===== src/rtl/ffo_scan_if.sv =====
// Handshake bundle between an ffo_scan engine and its controller/consumer.
// The master drives start/mode/b/pready; the scanner returns positions and status.
interface ffo_scan_if #(
    parameter int N = 32
);
    localparam int PW = $clog2(N);
    localparam int CW = $clog2(N + 1);

    logic          start;
    logic          mode;
    logic [0:N-1]  b;
    logic          busy;
    logic          pv;
    logic [PW-1:0] p;
    logic          last;
    logic          pready;
    logic          ready;
    logic          v;
    logic [CW-1:0] count;

    modport master (
        output start, mode, b, pready,
        input  busy, pv, p, last, ready, v, count
    );

    modport slave (
        input  start, mode, b, pready,
        output busy, pv, p, last, ready, v, count
    );
endinterface


===== src/rtl/ffo_scan.sv =====
// Multi-cycle find-first-one / one-enumerator: scans W bits per clock of an
// N-bit vector (bit 0 highest priority) and streams set-bit positions out.
//
// state | meaning
// IDLE  | waiting for start; results of the previous scan held
// SCAN  | examining chunk k of the working copy
// EMIT  | presenting position p until the consumer accepts it
// DONE  | one-cycle completion pulse
module ffo_scan #(
    parameter int N = 32,
    parameter int W = 8
) (
    input logic      clock,
    input logic      reset,
    ffo_scan_if.slave bus
);
    localparam int NC = N / W;
    localparam int PW = $clog2(N);
    localparam int KW = (NC > 1) ? $clog2(NC) : 1;
    localparam int CW = $clog2(N + 1);

    typedef enum logic [1:0] {IDLE, SCAN, EMIT, DONE} state_t;

    state_t        state, state_nx;
    logic [0:N-1]  work;
    logic [0:N-1]  work_clr;
    logic [KW-1:0] k;
    logic          mode_q;
    logic          v_q;
    logic [PW-1:0] p_q;
    logic [CW-1:0] count_q;
    logic [PW-1:0] base;
    logic [PW-1:0] off;
    logic          hit;
    logic          k_last;
    logic          rest_zero;

    assign base   = PW'(int'(k) * W);
    assign k_last = (int'(k) == NC - 1);

    // Descending loop so the lowest (highest-priority) set bit wins.
    always_comb begin
        hit = 1'b0;
        off = '0;
        for (int j = W - 1; j >= 0; j--) begin
            if (work[base + PW'(j)]) begin
                hit = 1'b1;
                off = PW'(j);
            end
        end
    end

    always_comb begin
        work_clr       = work;
        work_clr[p_q]  = 1'b0;
    end

    assign rest_zero = (work_clr == '0);

    always_ff @(posedge clock or posedge reset) begin
        if (reset) begin
            state <= IDLE;
        end else begin
            state <= state_nx;
        end
    end

    always_comb begin
        state_nx = state;
        case (state)
            IDLE: if (bus.start) state_nx = SCAN;
            SCAN: begin
                if (hit)         state_nx = EMIT;
                else if (k_last) state_nx = DONE;
            end
            EMIT: if (bus.pready) state_nx = mode_q ? SCAN : DONE;
            DONE: state_nx = IDLE;
            default: state_nx = IDLE;
        endcase
    end

    always_ff @(posedge clock or posedge reset) begin
        if (reset) begin
            work    <= '0;
            k       <= '0;
            mode_q  <= 1'b0;
            v_q     <= 1'b0;
            p_q     <= '0;
            count_q <= '0;
        end else begin
            case (state)
                IDLE: begin
                    if (bus.start) begin
                        work    <= bus.b;
                        k       <= '0;
                        mode_q  <= bus.mode;
                        v_q     <= 1'b0;
                        p_q     <= '0;
                        count_q <= '0;
                    end
                end
                SCAN: begin
                    if (hit)          p_q <= base + off;
                    else if (!k_last) k   <= k + KW'(1);
                end
                // k is left alone so the same chunk is rescanned after each emit.
                EMIT: begin
                    if (bus.pready) begin
                        work[p_q] <= 1'b0;
                        count_q   <= count_q + CW'(1);
                        v_q       <= 1'b1;
                    end
                end
                default: ;
            endcase
        end
    end

    assign bus.busy  = (state != IDLE);
    assign bus.pv    = (state == EMIT);
    assign bus.p     = p_q;
    assign bus.last  = (state == EMIT) && (!mode_q || rest_zero);
    assign bus.ready = (state == DONE);
    assign bus.v     = v_q;
    assign bus.count = count_q;
endmodule


===== src/flat_wrapper.sv =====
// flat-port wrapper written by rule: the top's interface ports become plain ports
module ffo_scan_flat 
#(
    parameter int N = 32,
    parameter int W = 8
)
  (clock, reset, bus_start, bus_mode, bus_b, bus_pready, bus_busy, bus_pv, bus_p, bus_last, bus_ready, bus_v, bus_count);
  ffo_scan_if #(.N(N)) bus_i ();
  input logic clock;
  input logic reset;
  input wire logic [$bits(bus_i.start)-1:0] bus_start;
  input wire logic [$bits(bus_i.mode)-1:0] bus_mode;
  input wire logic [$bits(bus_i.b)-1:0] bus_b;
  input wire logic [$bits(bus_i.pready)-1:0] bus_pready;
  output wire logic [$bits(bus_i.busy)-1:0] bus_busy;
  output wire logic [$bits(bus_i.pv)-1:0] bus_pv;
  output wire logic [$bits(bus_i.p)-1:0] bus_p;
  output wire logic [$bits(bus_i.last)-1:0] bus_last;
  output wire logic [$bits(bus_i.ready)-1:0] bus_ready;
  output wire logic [$bits(bus_i.v)-1:0] bus_v;
  output wire logic [$bits(bus_i.count)-1:0] bus_count;
  assign bus_i.start = bus_start;
  assign bus_i.mode = bus_mode;
  assign bus_i.b = bus_b;
  assign bus_i.pready = bus_pready;
  assign bus_busy = bus_i.busy;
  assign bus_pv = bus_i.pv;
  assign bus_p = bus_i.p;
  assign bus_last = bus_i.last;
  assign bus_ready = bus_i.ready;
  assign bus_v = bus_i.v;
  assign bus_count = bus_i.count;
  ffo_scan #(.N(N), .W(W)) u_core (.clock(clock), .reset(reset), .bus(bus_i));
endmodule

===== config.mk =====
export PLATFORM = asap7
export DESIGN_NAME = ffo_scan_flat
export DESIGN_NICKNAME = d
export VERILOG_FILES = /design/src/rtl/ffo_scan_if.sv /design/src/rtl/ffo_scan.sv /design/src/flat_wrapper.sv
export SDC_FILE = /design/constraint.sdc
export NUM_CORES = 1
export LEC_CHECK = 0
export BUFFER_PORTS_ARGS = -buffer_cell BUFx2_ASAP7_75t_R
export CORE_MARGIN = 1
export CORE_UTILIZATION = 55
export CORNER = WC
export CTS_CLUSTER_DIAMETER = 30
export CTS_CLUSTER_SIZE = 25
export DETAILED_ROUTE_END_ITERATION = 16
export PLACE_DENSITY = 0.78
export RECOVER_POWER = 100
export SLEW_MARGIN = 20
export SYNTH_ARGS = -nofsm -noshare
export SYNTH_HDL_FRONTEND = slang
export SYNTH_SLANG_ARGS = --single-unit

===== constraint.sdc =====
# times in ps, capacitances in fF
create_clock -name clock -period 1255 [get_ports clock]
set_input_delay 188.25 -clock clock [delete_from_list [all_inputs] [get_ports clock]]
set_output_delay 188.25 -clock clock [all_outputs]
set_load 0.5 [all_outputs]

Word level (Yosys, flattened, before mapping)
Index checks and enable logic that the tools add are counted.
{"block": "word_totals", "regBits": 49, "input_bits": 37, "out_inout_bits": 16, "word_cells": 126}
{"block": "classes", "add_sub_neg": 10, "order_cmp": 10, "n_eq_ne": 10, "mux": 64, "n_bitwise": 11, "n_reduce_logical": 14}
{"cell": "two-way mux 32 bit", "n": 2}
{"cell": "case mux 32 bit (2 select lines)", "n": 1}
{"cell": ">= comparator 6 bit, second input constant", "n": 9}
{"cell": "inverter 5 -> 6 bit", "n": 9}
{"cell": "binary-select mux 1 bit (select 5 bit)", "n": 8}
{"cell": "AND 32 bit", "n": 1}
{"cell": "zero test 32 bit", "n": 1}
{"cell": "inverter 32 bit", "n": 1}
{"cell": "two-way mux 1 bit", "n": 27}
{"cell": "two-way mux 3 bit", "n": 8}
{"cell": "adder 5 x 3 -> 5 bit, second input constant", "n": 4}
{"cell": "two-way mux 2 bit", "n": 8}
{"cell": "two-way mux 6 bit", "n": 2}
{"cell": "case mux 6 bit (2 select lines)", "n": 1}
{"cell": "adder 5 x 2 -> 5 bit, second input constant", "n": 2}
{"cell": "two-way mux 5 bit", "n": 2}
{"cell": "case mux 5 bit (2 select lines)", "n": 1}
{"cell": "AND reduction 3 bit", "n": 3}
{"cell": "!= test 2 bit, second input constant", "n": 4}
{"cell": "case mux 2 bit (4 select lines)", "n": 1}
{"cell": "adder 6 x 1 -> 6 bit, second input constant", "n": 1}
{"cell": "< comparator 6 x 1 -> 1 bit, second input constant", "n": 1}
{"cell": "nonzero test 2 bit", "n": 3}
{"cell": "adder 5 x 1 -> 5 bit, second input constant", "n": 1}
{"cell": "other kinds (15)", "n": 18}

Longest topological paths before layout
Gate-level depths: netlist (run 1).
{"block": "logic_depth", "word_depth": 16, "ltp_mapped": 10, "mapped_depth_nobuf": 6}

Worst setup path after synthesis (run 1)
OpenSTA, ideal clock, no wires.
{"block": "synth_path", "path_kind": "register to output", "start": "register u_core.p_q[4], in the netlist u_core.bus.p[4]", "end": "output bus_last", "t_arrival_ps": 440.7, "required_time_ps": 1066.8, "setup_slack_ps": 626.0, "stages_incl_launch_ff": 9, "n_path_buf": 2, "path_cell_list": "DFFASRHQNx1 -> BUFx2 -> NOR2x1 -> AND4x1 -> OA21x2 -> AND5x1 -> AND5x1 -> AO32x1 -> BUFx2"}
{"block": "synth_between", "elab_chain_len": 10, "word_cells_on_any_way": 11, "cone_classes": "order compare (2); mux (2); bitwise (3); reduce/logical (4)"}
{"element": "start, declared", "line": "ffo_scan.sv:30", "rtl": "logic [PW-1:0] p_q;"}
{"element": "start signal, assigned", "line": "ffo_scan.sv:103", "rtl": "if (hit) p_q <= base + off;"}
{"element": "inverter 5 -> 6 bit (implied by the code) (*)", "line": "ffo_scan.sv:55", "rtl": "work_clr[p_q] = 1'b0;"}
{"element": ">= comparator 6 bit (implied by the code) or < comparator 6 x 1 -> 1 bit (tied branches)", "line": "ffo_scan.sv:55"}
{"element": "logical AND 1 bit (implied by the code)", "line": "ffo_scan.sv:55"}
{"element": "two-way mux 1 bit (implied by the code)", "line": "ffo_scan.sv:55"}
{"element": "demux 1 bit (select 5 bit) (*)", "line": "ffo_scan.sv:55"}
{"element": "inverter 32 bit (no source line) (*)"}
{"element": "AND 32 bit (no source line) (*)"}
{"element": "zero test 32 bit (*)", "line": "ffo_scan.sv:58", "rtl": "assign rest_zero = (work_clr == '0);"}
{"element": "logical OR 1 bit (*)", "line": "ffo_scan.sv:122", "rtl": "assign bus.last = (state == EMIT) && (!mode_q || rest_zero);"}
{"element": "logical AND 1 bit (*)", "line": "ffo_scan.sv:122"}
{"element": "end, declared", "line": "flat_wrapper.sv:18", "rtl": "output wire logic [$bits(bus_i.last)-1:0] bus_last;"}
Mark *: on every way between the ends. The rest lies on a longest branch, timed or not.

Worst setup path after layout (run 1)
{"block": "layout_path", "start": "register u_core.state[1]", "end": "output bus_last"}
{"block": "layout_between", "elab_chain_len": 2}
{"element": "start, declared", "line": "ffo_scan.sv:24", "rtl": "state_t state, state_nx;"}
{"element": "start signal, assigned", "line": "ffo_scan.sv:64", "rtl": "state <= state_nx;"}
{"element": "== test 2 bit", "line": "ffo_scan.sv:122"}
{"element": "logical AND 1 bit", "line": "ffo_scan.sv:122"}
No other way between the ends.

==> flow_summary_export.csv, run 1 <==
group,metric,value,unit
run_status,status,"complete, but fails checks",
run_status,violations,"slew limit",
layout,syn_to_final_growth,11.2,%
synthesis,syn_area,50.9,um^2
drt,antenna_left,0,
synthesis,avgSynthCellArea,0.132,um^2
cts,clkTransAtPathRegs,68,ps
timing,period_share,66.1,%
timing,slew_headroom,-10.5,%
timing,slew_violations,26,
cts,cts_root_buf,"BUFx2",
layout,finalNetCount,503,
drt,drt_pass1_iterations,4,
layout,final_cell_mix,"64 x BUFx2, 56 x AO21x1, 49 x DFFASRHQNx1, 49 x TIEHIx1, 41 x NAND2x1",
critical_path,endpoint_kind,"output pin",
synthesis,async_flop_share,100,%
run,maxCapViolCount,0,
grt,grt_pass1_wl,1.80,mm
synthesis,ys_seq_area_share,36.5,%
cts,clk_latency,86,ps
synthesis,syn_inst,387,
timing,tns,0,ps
die,ioPinCount,53,
power,power_density,3750,mW/mm^2
layout,n_antenna_cell,0,
cts,cts_tree,"built",
timing,tightestPinTransition,354,ps
layout,post-route-util,62.7,%
cts,clock-sinks,49,
synthesis,ys_warn_count,1,
critical_path,arrival,641,ps
cts,postCtsSetupBuffers,0,
grt,grt_overflow,0,
drt,num_vias,4025,
timing,period_needed,829,ps
die,die_y,11.6,um
layout,layout-drive-gt1-share,30.0,%
die,die-area,135,um^2
power,leakage,529,nW
timing,timing.fmax,1.21,GHz
power,peakVddDrop,0.971,mV
die,core_area,90.3,um^2
grt,first_global_vias,3687,
hold_path,hold_path_class,"reg2reg",
drt,post-route-drc-count,0,
timing,setup_viol,0,
cts,cts_hold_buf,0,
cts,cts-htree-levels,2,
critical_path,criticalPathCategory,"reg2out",
critical_path,critical_path.max_fanout,14,
grt,grt_max_degree,38,
die,fp.dieW,11.6,um
drt,drt_wl_total,1.13,mm
placement,gp_congestion,0.576,
timing,rsz0062_at_grt,"no",
layout,final_area,56.6,um^2
die,fp-row-count,35,
timing,finClkSkew,10.2,ps
drt,drt-initial-drc-count,187,
die,start_util,56.4,%
placement,postPlaceCellArea,55.7,um^2
synthesis,synthFlopType,"DFFASRHQNx1",
drt,viasPerCell,7.50,
timing,finalHoldViolCount,0,
synthesis,ys_ff_latch,49,
placement,dp_hpwl,857,um
grt,grt_usage,10.3,%
synthesis,ys_types,37,
placement,numPortBuffers,52,
critical_path,worst_ep_required_time,1067,ps
cts,numCtsBuffers,5,
critical_path,critPathLaunchType,"flip-flop",
critical_path,rrSetupSlack,547,ps
layout,layout_commonest_cell,"BUFx2",
cts,post_cts_resized,0,
cts,cts_buffer_depth,2,
drt,wl_per_cell,2.10,um
-- per-layer routing --
metal | routed length [um] | vias to the layer above | share of wire, % | GRT usage (%)
M7 | 0 | - | 0 | 0
M4 | 125 | 42 | 11 | 2.66
M6 | 0 | 0 | 0 | 0
M3 | 562 | 319 | 50 | 20.8
M1 | - | 1468 | - | -
M5 | 39 | 0 | 3.5 | 2.63
M2 | 400 | 2196 | 35 | 24.3
-- sequential cells by signal (all words and copies together), names as in the netlist --
name              count
u_core.bus.p          5
u_core.bus.count      6
u_core.mode_q         1
u_core.k              2
u_core.state          2
u_core.work          32
u_core.bus.v          1
-- synthesized netlist by cell type (3+ instances only) --
cell	count	share of area, %
NOR2x1	13	2.2
OR3x1	4	0.69
BUFx6f	4	1.1
INVx1	34	2.9
AOI21x1	29	6.6
AND3x1	11	1.9
OA211x2	33	7.6
OR4x1	7	1.4
OAI21x1	4	0.92
AND2x2	12	2.1
INVx2	3	0.34
DFFASRHQNx1	49	36
AO32x1	9	2.1
AO31x2	3	1.4
AND4x1	10	2.0
NAND2x1	41	7.0
OR2x2	6	1.0
AO21x1	56	9.6
AND5x1	3	0.69
BUFx12f	3	1.5
BUFx2	22	3.2
BUFx3	3	0.52
NOR3x1	3	0.95
OA21x2	12	2.4
-- power breakdown --
group / switching [mW] / internal, mW
registers: 0.0208 / 0.0558
logic: 0.0568 / 0.0581
clock network: 0.0111 / 0.00906
-- final timing paths --
check / startpoint / endpoint / cells after the start
setup / recovery: u_core.state[1]$_DFFE_PP0P_ / bus_last / 7
hold / removal: u_core.work[31]$_DFFE_PP0P_ / u_core.work[31]$_DFFE_PP0P_ / 1
setup reg to reg: u_core.k[0]$_DFFE_PP0P_ / u_core.bus.p[0]$_DFFE_PP0P_ / 9
hold reg to reg: u_core.work[31]$_DFFE_PP0P_ / u_core.work[31]$_DFFE_PP0P_ / 1
max in group asynchronous: reset / u_core.work[31]$_DFFE_PP0P_ / 3
min in group asynchronous: reset / u_core.bus.v$_DFFE_PP0P_ / 2
-- critical path, stage by stage (launching register included) --
cell,delay [ps]
DFFASRHQNx1,150
INVx1,62
NAND2x1,104
INVx1,76
AND2x2,55
AND5x1,31
AO32x1,44
BUFx2,31
-- logic make-up after synthesis --
| logic type | share of synthesized area, % |
|---|---|
| buffers and inverters | 10.5 |
| AOI/OAI and AO/OA | 31.9 |
| xor gates and xnor gates | 0.315 |
| and+or+nand+nor | 20.7 |
| DFF | 36.5 |
| other | 0.0859 |
-- layout make-up --
type | count | area, um^2
sequential | 49 | 18.6
tap | 70 | 2.04
clock buffer | 8 | 0.846
fill | 540 | 33.7
multi-input combinational | 264 | 26.9
inverter | 39 | 1.82
timing repair buffer | 58 | 4.23
tie | 49 | 2.14
-- metrics by stage --
step,power (mW),hold WS (ps),cells,worst slack [ps]
CTS,0.212,88.9,535,426
global route,0.221,91.9,537,400
floorplan,0.181,86.2,435,626
detailed placement,0.192,91.0,527,537
finish,0.212,88.2,537,426
global placement,0.190,92.0,527,550
No activity file was read; power rests on OpenSTA's default activity.
==> inputs of run 2 (changes only) <==
CORE_UTILIZATION = 53   (was 55)
PLACE_DENSITY = 0.79   (was 0.78)
clock period = 710 ps   (was 1255 ps; I/O delays follow)
==> run 2 against run 1 <==
Compared with the run above:
- the flow still finishes with violations (slew limit)
- utilization decreased by 2.5 points
- total power increased by 78%
- die area increased by 3.1%
- register-to-register slack got worse by 480 ps
- flip-flop and latch count unchanged
- cell count increased by 1.5%
- clock skew increased by 0.17 ps
- worst setup slack got worse by 410 ps
- via count increased by 1.7%
- combinational power increased by 87%
- critical endpoint unchanged
==> flow_summary_export.csv, run 2 (synthesized netlist as in run 1, its figures left out) <==
group,metric,value,unit
run_status,status,"complete, but fails checks",
run_status,violations,"slew limit",
critical_path,critical_path.max_fanout,8,
layout,nFillCells,531,
drt,drt-initial-drc-count,137,
timing,setup_viol,0,
die,fp-row-count,36,
cts,clock-sinks,49,
layout,layout_commonest_cell,"BUFx2",
drt,viasPerCell,7.51,
drt,post-route-drc-count,0,
drt,drt_pass1_iterations,4,
grt,grt_usage,10.1,%
hold_path,hold_path_class,"in2reg",
critical_path,worst_ep_required_time,604,ps
layout,regMostFlops,"u_core.work",
critical_path,critPathLaunchType,"flip-flop",
timing,slew_headroom,-28.2,%
die,start_util,53.6,%
timing,timing.fmax,1.45,GHz
layout,largest_reg_flops,32,
die,die_y,11.8,um
cts,cts_buffer_depth,2,
power,internal_power,0.215,mW
timing,tns,0,ps
critical_path,worstRegToRegCells,6,
timing,tightestPinTransition,410,ps
power,p_sw,0.162,mW
layout,final_cell_mix,"64 x BUFx2, 56 x AO21x1, 49 x DFFASRHQNx1, 49 x TIEHIx1, 41 x NAND2x1",
grt,grt_overflow,0,
timing,finClkSkew,10.4,ps
critical_path,endpoint_kind,"output pin",
layout,finalNetCount,509,
run,maxCapViolCount,0,
power,comb_power_share,57.0,%
power,peakVddDrop,2.06,mV
timing,finalHoldViolCount,0,
critical_path,arrival,584,ps
power,p_clk_share,8.4,%
cts,clk_latency,88,ps
placement,dp_hpwl,864,um
cts,numCtsBuffers,5,
timing,period_needed,691,ps
cts,clkTransAtPathRegs,72,ps
grt,first_global_vias,3608,
power,power_density,6600,mW/mm^2
die,core_area,95.0,um^2
placement,numPortBuffers,52,
layout,layout-drive-gt1-share,31.1,%
drt,wl_per_cell,2.10,um
power,leakage,541,nW
power,switching_share,42.8,%
critical_path,criticalPathCategory,"reg2out",
cts,cts_root_buf,"BUFx2",
placement,gp_congestion,0.600,
timing,period_share,97.3,%
die,fp.dieW,11.8,um
layout,n_antenna_cell,0,
cts,cts_tree,"built",
die,ioPinCount,53,
timing,slew_violations,31,
die,die-area,139,um^2
grt,grt_pass1_wl,1.80,mm
grt,grt_max_degree,47,
drt,num_vias,4093,
layout,syn_to_final_growth,12.3,%
power,power.total,0.378,mW
cts,cts-htree-levels,2,
hold_path,whs_path_depth,3,
drt,antenna_left,0,
timing,rsz0062_at_grt,"no",
power,p_seq_share,34.5,%
drt,drt_wl_total,1.14,mm
==> run 2: repair_timing <==
item | CTS | global route
pin swaps | 0 | 0
setup endpoints to repair | 1 | 1
setup buffers | 3 | 4
gates resized for setup | 0 | 1
hold buffers | 0 | 0
==> run 2: critical path: stages, from the launching register on <==
cell and delay (ps):
DFFASRHQNx1 101, BUFx2 54, NOR2x1 53, AND4x1 65, OA21x2 37, AND5x1 55, AND5x1 66, AO32x1 39
BUFx2 28
==> run 2: path summary, 6_finish.rpt <==
path | from | endpoint | slack (ps)
min reg2reg | u_core.work[4]$_DFFE_PP0P_ | u_core.work[4]$_DFFE_PP0P_ | 91
min in group asynchronous | reset | u_core.bus.count[0]$_DFFE_PP0P_ | 115
max in group asynchronous | reset | u_core.work[19]$_DFFE_PP0P_ | 375
max reg2reg | u_core.k[1]$_DFFE_PP0P_ | u_core.bus.p[0]$_DFFE_PP0P_ | 70
min | bus_b[27] | u_core.work[4]$_DFFE_PP0P_ | 31
max | u_core.bus.p[3]$_DFFE_PP0P_ | bus_last | 19
==> run 2: cell type report <==
type	count	area [um^2]	area share (%)
tap	72	2.10	3.67
timing repair buffer	64	4.86	8.49
clock buffer	6	0.539	0.944
tie	49	2.14	3.75
sequential	49	18.6	32.5
multi-input combinational	264	26.9	47.1
clock inverter	2	0.160	0.281
inverter	39	1.85	3.24
==> run 2: layer usage <==
layer / routed length [um] / track usage [%] / vias up
M7: 0 / 0 / -
M6: 0 / 0 / 0
M5: 35 / 2.26 / 0
M4: 144 / 2.36 / 40
M3: 559 / 20.4 / 381
M2: 402 / 24.3 / 2192
M1: - / - / 1480
==> run 2: power groups by stage <==
stage / registers (mW) / logic, mW / clock network (mW)
after floorplan: 0.123 / 0.196 / 0
after global placement: 0.135 / 0.204 / 0
after global routing: 0.132 / 0.224 / 0.0335
final: 0.130 / 0.215 / 0.0318
after CTS: 0.131 / 0.210 / 0.0321
after detailed placement: 0.135 / 0.205 / 0
==> run 2: through the flow <==
step | util, % | hold slack (ps) | setup slack, ps | instances | cell area, um^2
2_1_floorplan | - | 86.2 | 163 | 435 | 53.0
3_3_place_gp | 58.8 | 92.0 | 104 | 530 | 55.8
3_5_place_dp | 58.8 | 93.7 | 94.5 | 530 | 55.8
4_1_cts | 59.8 | 30.5 | 0.149 | 541 | 56.8
5_1_grt | 60.2 | 25.3 | 7.03 | 545 | 57.2
6_report | 60.2 | 30.7 | 19.1 | 545 | 57.2
==> inputs of run 3 (changes only) <==
SETUP_SLACK_MARGIN = 20.0   (was not set)
TNS_END_PERCENT = 30   (was not set)
==> run 3 against run 2 <==
Compared with the run above:
- the flow still finishes with violations (slew limit)
- cell area increased by 0.97%
- global-route usage increased by 0.062 points
- via count increased by 0.95%
- sequential share of layout area decreased by 0.31 points
- critical path depth increased by 1
- clock skew increased by 0.11 ps
- flip-flop and latch count unchanged
- routed wire length increased by 0.96%
- combinational power about the same
- non-clock buffer count increased by 3
- utilization increased by 0.58 points
- worst setup slack improved by 6.1 ps
- largest cell class unchanged
==> flow_summary_export.csv, run 3 (synthesized netlist as in run 1, its figures left out) <==
group,metric,value,unit
cts,clkTransAtPathRegs,70,ps
layout,finalNetCount,512,
drt,m2Wirelength,400,um
run,maxCapViolCount,0,
cts,numCtsBuffers,5,
drt,viasPerCell,7.54,
drt,wl_per_cell,2.10,um
timing,period_share,96.4,%
drt,antenna_left,0,
critical_path,timing.critical_path.to,"bus_last",
critical_path,crit_chain,"BUFx6f > BUFx2 > INVx8 > AND4x1 > OA22x2 > AND5x1 > AND5x1 > AO32x1 > BUFx2",
critical_path,r2r-end,"u_core.bus.p[0]$_DFFE_PP0P_",
critical_path,worstRegToRegCells,6,
layout,layout_commonest_cell,"BUFx2",
critical_path,crit_start,"u_core.bus.p[0]$_DFFE_PP0P_",
critical_path,endpoint_kind,"output pin",
layout,n_antenna_cell,0,
critical_path,worst_ep_required_time,604,ps
die,core_area,95.0,um^2
layout,largest_reg_flops,32,
layout,regMostFlops,"u_core.work",
layout,layout-drive-gt1-share,33.0,%
timing,period_needed,685,ps
cts,clock-sinks,49,
critical_path,crit_buf_inv,4,
critical_path,arrival,578,ps
layout,multi_input_area,27.2,um^2
power,leakage,552,nW
critical_path,crit_slowest_cell,"DFFASRHQNx1",
timing,finalHoldViolCount,0,
die,fp-row-count,36,
timing,setup_viol,0,
drt,num_vias,4132,
die,die_y,11.8,um
drt,post-route-drc-count,0,
cts,cts_tree,"built",
timing,tns,0,ps
layout,post-route-util,60.8,%
die,start_util,53.6,%
timing,tightestPinTransition,406,ps
power,power_density,6590,mW/mm^2
run_status,status,"complete, but fails checks",
layout,seqCellArea,18.6,um^2
grt,grt_overflow,0,
cts,clk_latency,89,ps
run_status,violations,"slew limit",
drt,drt_pass1_iterations,4,
placement,dp_hpwl,864,um
drt,wl_m3,560,um
critical_path,max_stage_delay,111,ps
cts,cts_buffer_depth,2,
timing,finalWorstSetupSlack,25.3,ps
placement,numPortBuffers,52,
critical_path,cp.depth,9,
power,peakVddDrop,2.07,mV
layout,nFillCells,526,
critical_path,rrSetupSlack,63,ps
cts,cts_root_buf,"BUFx2",
grt,grt_usage,10.2,%
critical_path,criticalPathCategory,"reg2out",
cts,cts-htree-levels,2,
timing,timing.fmax,1.46,GHz
hold_path,hold_path_class,"in2reg",
timing,slew_headroom,-27.0,%
timing,rsz0062_at_grt,"no",
drt,drt-initial-drc-count,113,
grt,grt_max_degree,47,
critical_path,critical_path.max_fanout,9,
timing,finClkSkew,10.5,ps
timing,slew_violations,31,
drt,wl_m4,151,um
layout,syn_to_final_growth,13.4,%
placement,gp_congestion,0.600,
grt,first_global_vias,3656,
grt,grt_pass1_wl,1.82,mm
die,die-area,139,um^2
placement,post-place-ws,94.5,ps
die,fp.dieW,11.8,um
drt,drt_wl_total,1.15,mm
layout,final_cell_mix,"66 x BUFx2, 56 x AO21x1, 49 x DFFASRHQNx1, 49 x TIEHIx1, 41 x NAND2x1",
critical_path,timing.rr.start,"u_core.k[1]$_DFFE_PP0P_",
die,ioPinCount,53,
critical_path,critPathLaunchType,"flip-flop",
critical_path,cp_top_family,"simple AND/OR/NAND/NOR gates",
[run 3: how the worst min path moves through the flow]
stage / endpoint / slack, ps / cells past startpoint / startpoint
5_1_grt: u_core.work[4]$_DFFE_PP0P_ / 25 / 3 / bus_b[27]
4_1_cts: u_core.work[4]$_DFFE_PP0P_ / 30 / 3 / bus_b[27]
3_3_place_gp: u_core.work[27]$_DFFE_PP0P_ / 92 / 1 / u_core.work[27]$_DFFE_PP0P_
6_report: u_core.work[4]$_DFFE_PP0P_ / 31 / 3 / bus_b[27]
2_1_floorplan: u_core.work[27]$_DFFE_PP0P_ / 86 / 1 / u_core.work[27]$_DFFE_PP0P_
3_5_place_dp: u_core.work[31]$_DFFE_PP0P_ / 94 / 1 / u_core.work[31]$_DFFE_PP0P_
[run 3: where the power goes]
| group | internal, mW | switching [mW] |
|---|---|---|
| registers | 0.0986 | 0.0322 |
| clock network | 0.0106 | 0.0213 |
| logic | 0.107 | 0.110 |
| total | 0.217 | 0.163 |
[run 3: through the flow]
| step | hold WS, ps | cell area (um^2) | power [mW] | std cells |
|---|---|---|---|---|
| floorplan | 86.2 | 53.0 | 0.319 | 435 |
| global placement | 92.0 | 55.8 | 0.339 | 530 |
| detailed placement | 93.7 | 55.8 | 0.340 | 530 |
| CTS | 30.5 | 57.3 | 0.375 | 546 |
| global route | 25.3 | 57.7 | 0.393 | 548 |
| finish | 30.9 | 57.7 | 0.380 | 548 |
[run 3: metal layers]
metal	up-vias	global-route usage (%)	share of wire (%)
M1	1485	-	-
M5	0	2.50	3.5
M2	2211	24.3	35
M4	44	2.59	13
M3	392	20.4	49
M6	0	0	0
M7	-	0	0
[run 3: tightest hold or removal path, stage by stage]
cell and delay [ps]:
BUFx2 23, INVx1 12, OAI22x1 12
[run 3: cell type report]
cell class	instances	share of cell area, %
clock buffers	6	0.935
clock inverters	2	0.278
inverters	39	3.26
multi-input cells	264	47.1
flip-flops and latches	49	32.2
well taps	72	3.64
tie cells	49	3.71
repair buffers	67	8.92
[run 3: timing repair]
item / in CTS / in global routing
resized for setup: 1 / 8
setup endpoints to repair: 1 / 1
hold buffers: 0 / 0
setup buffers: 8 / 2
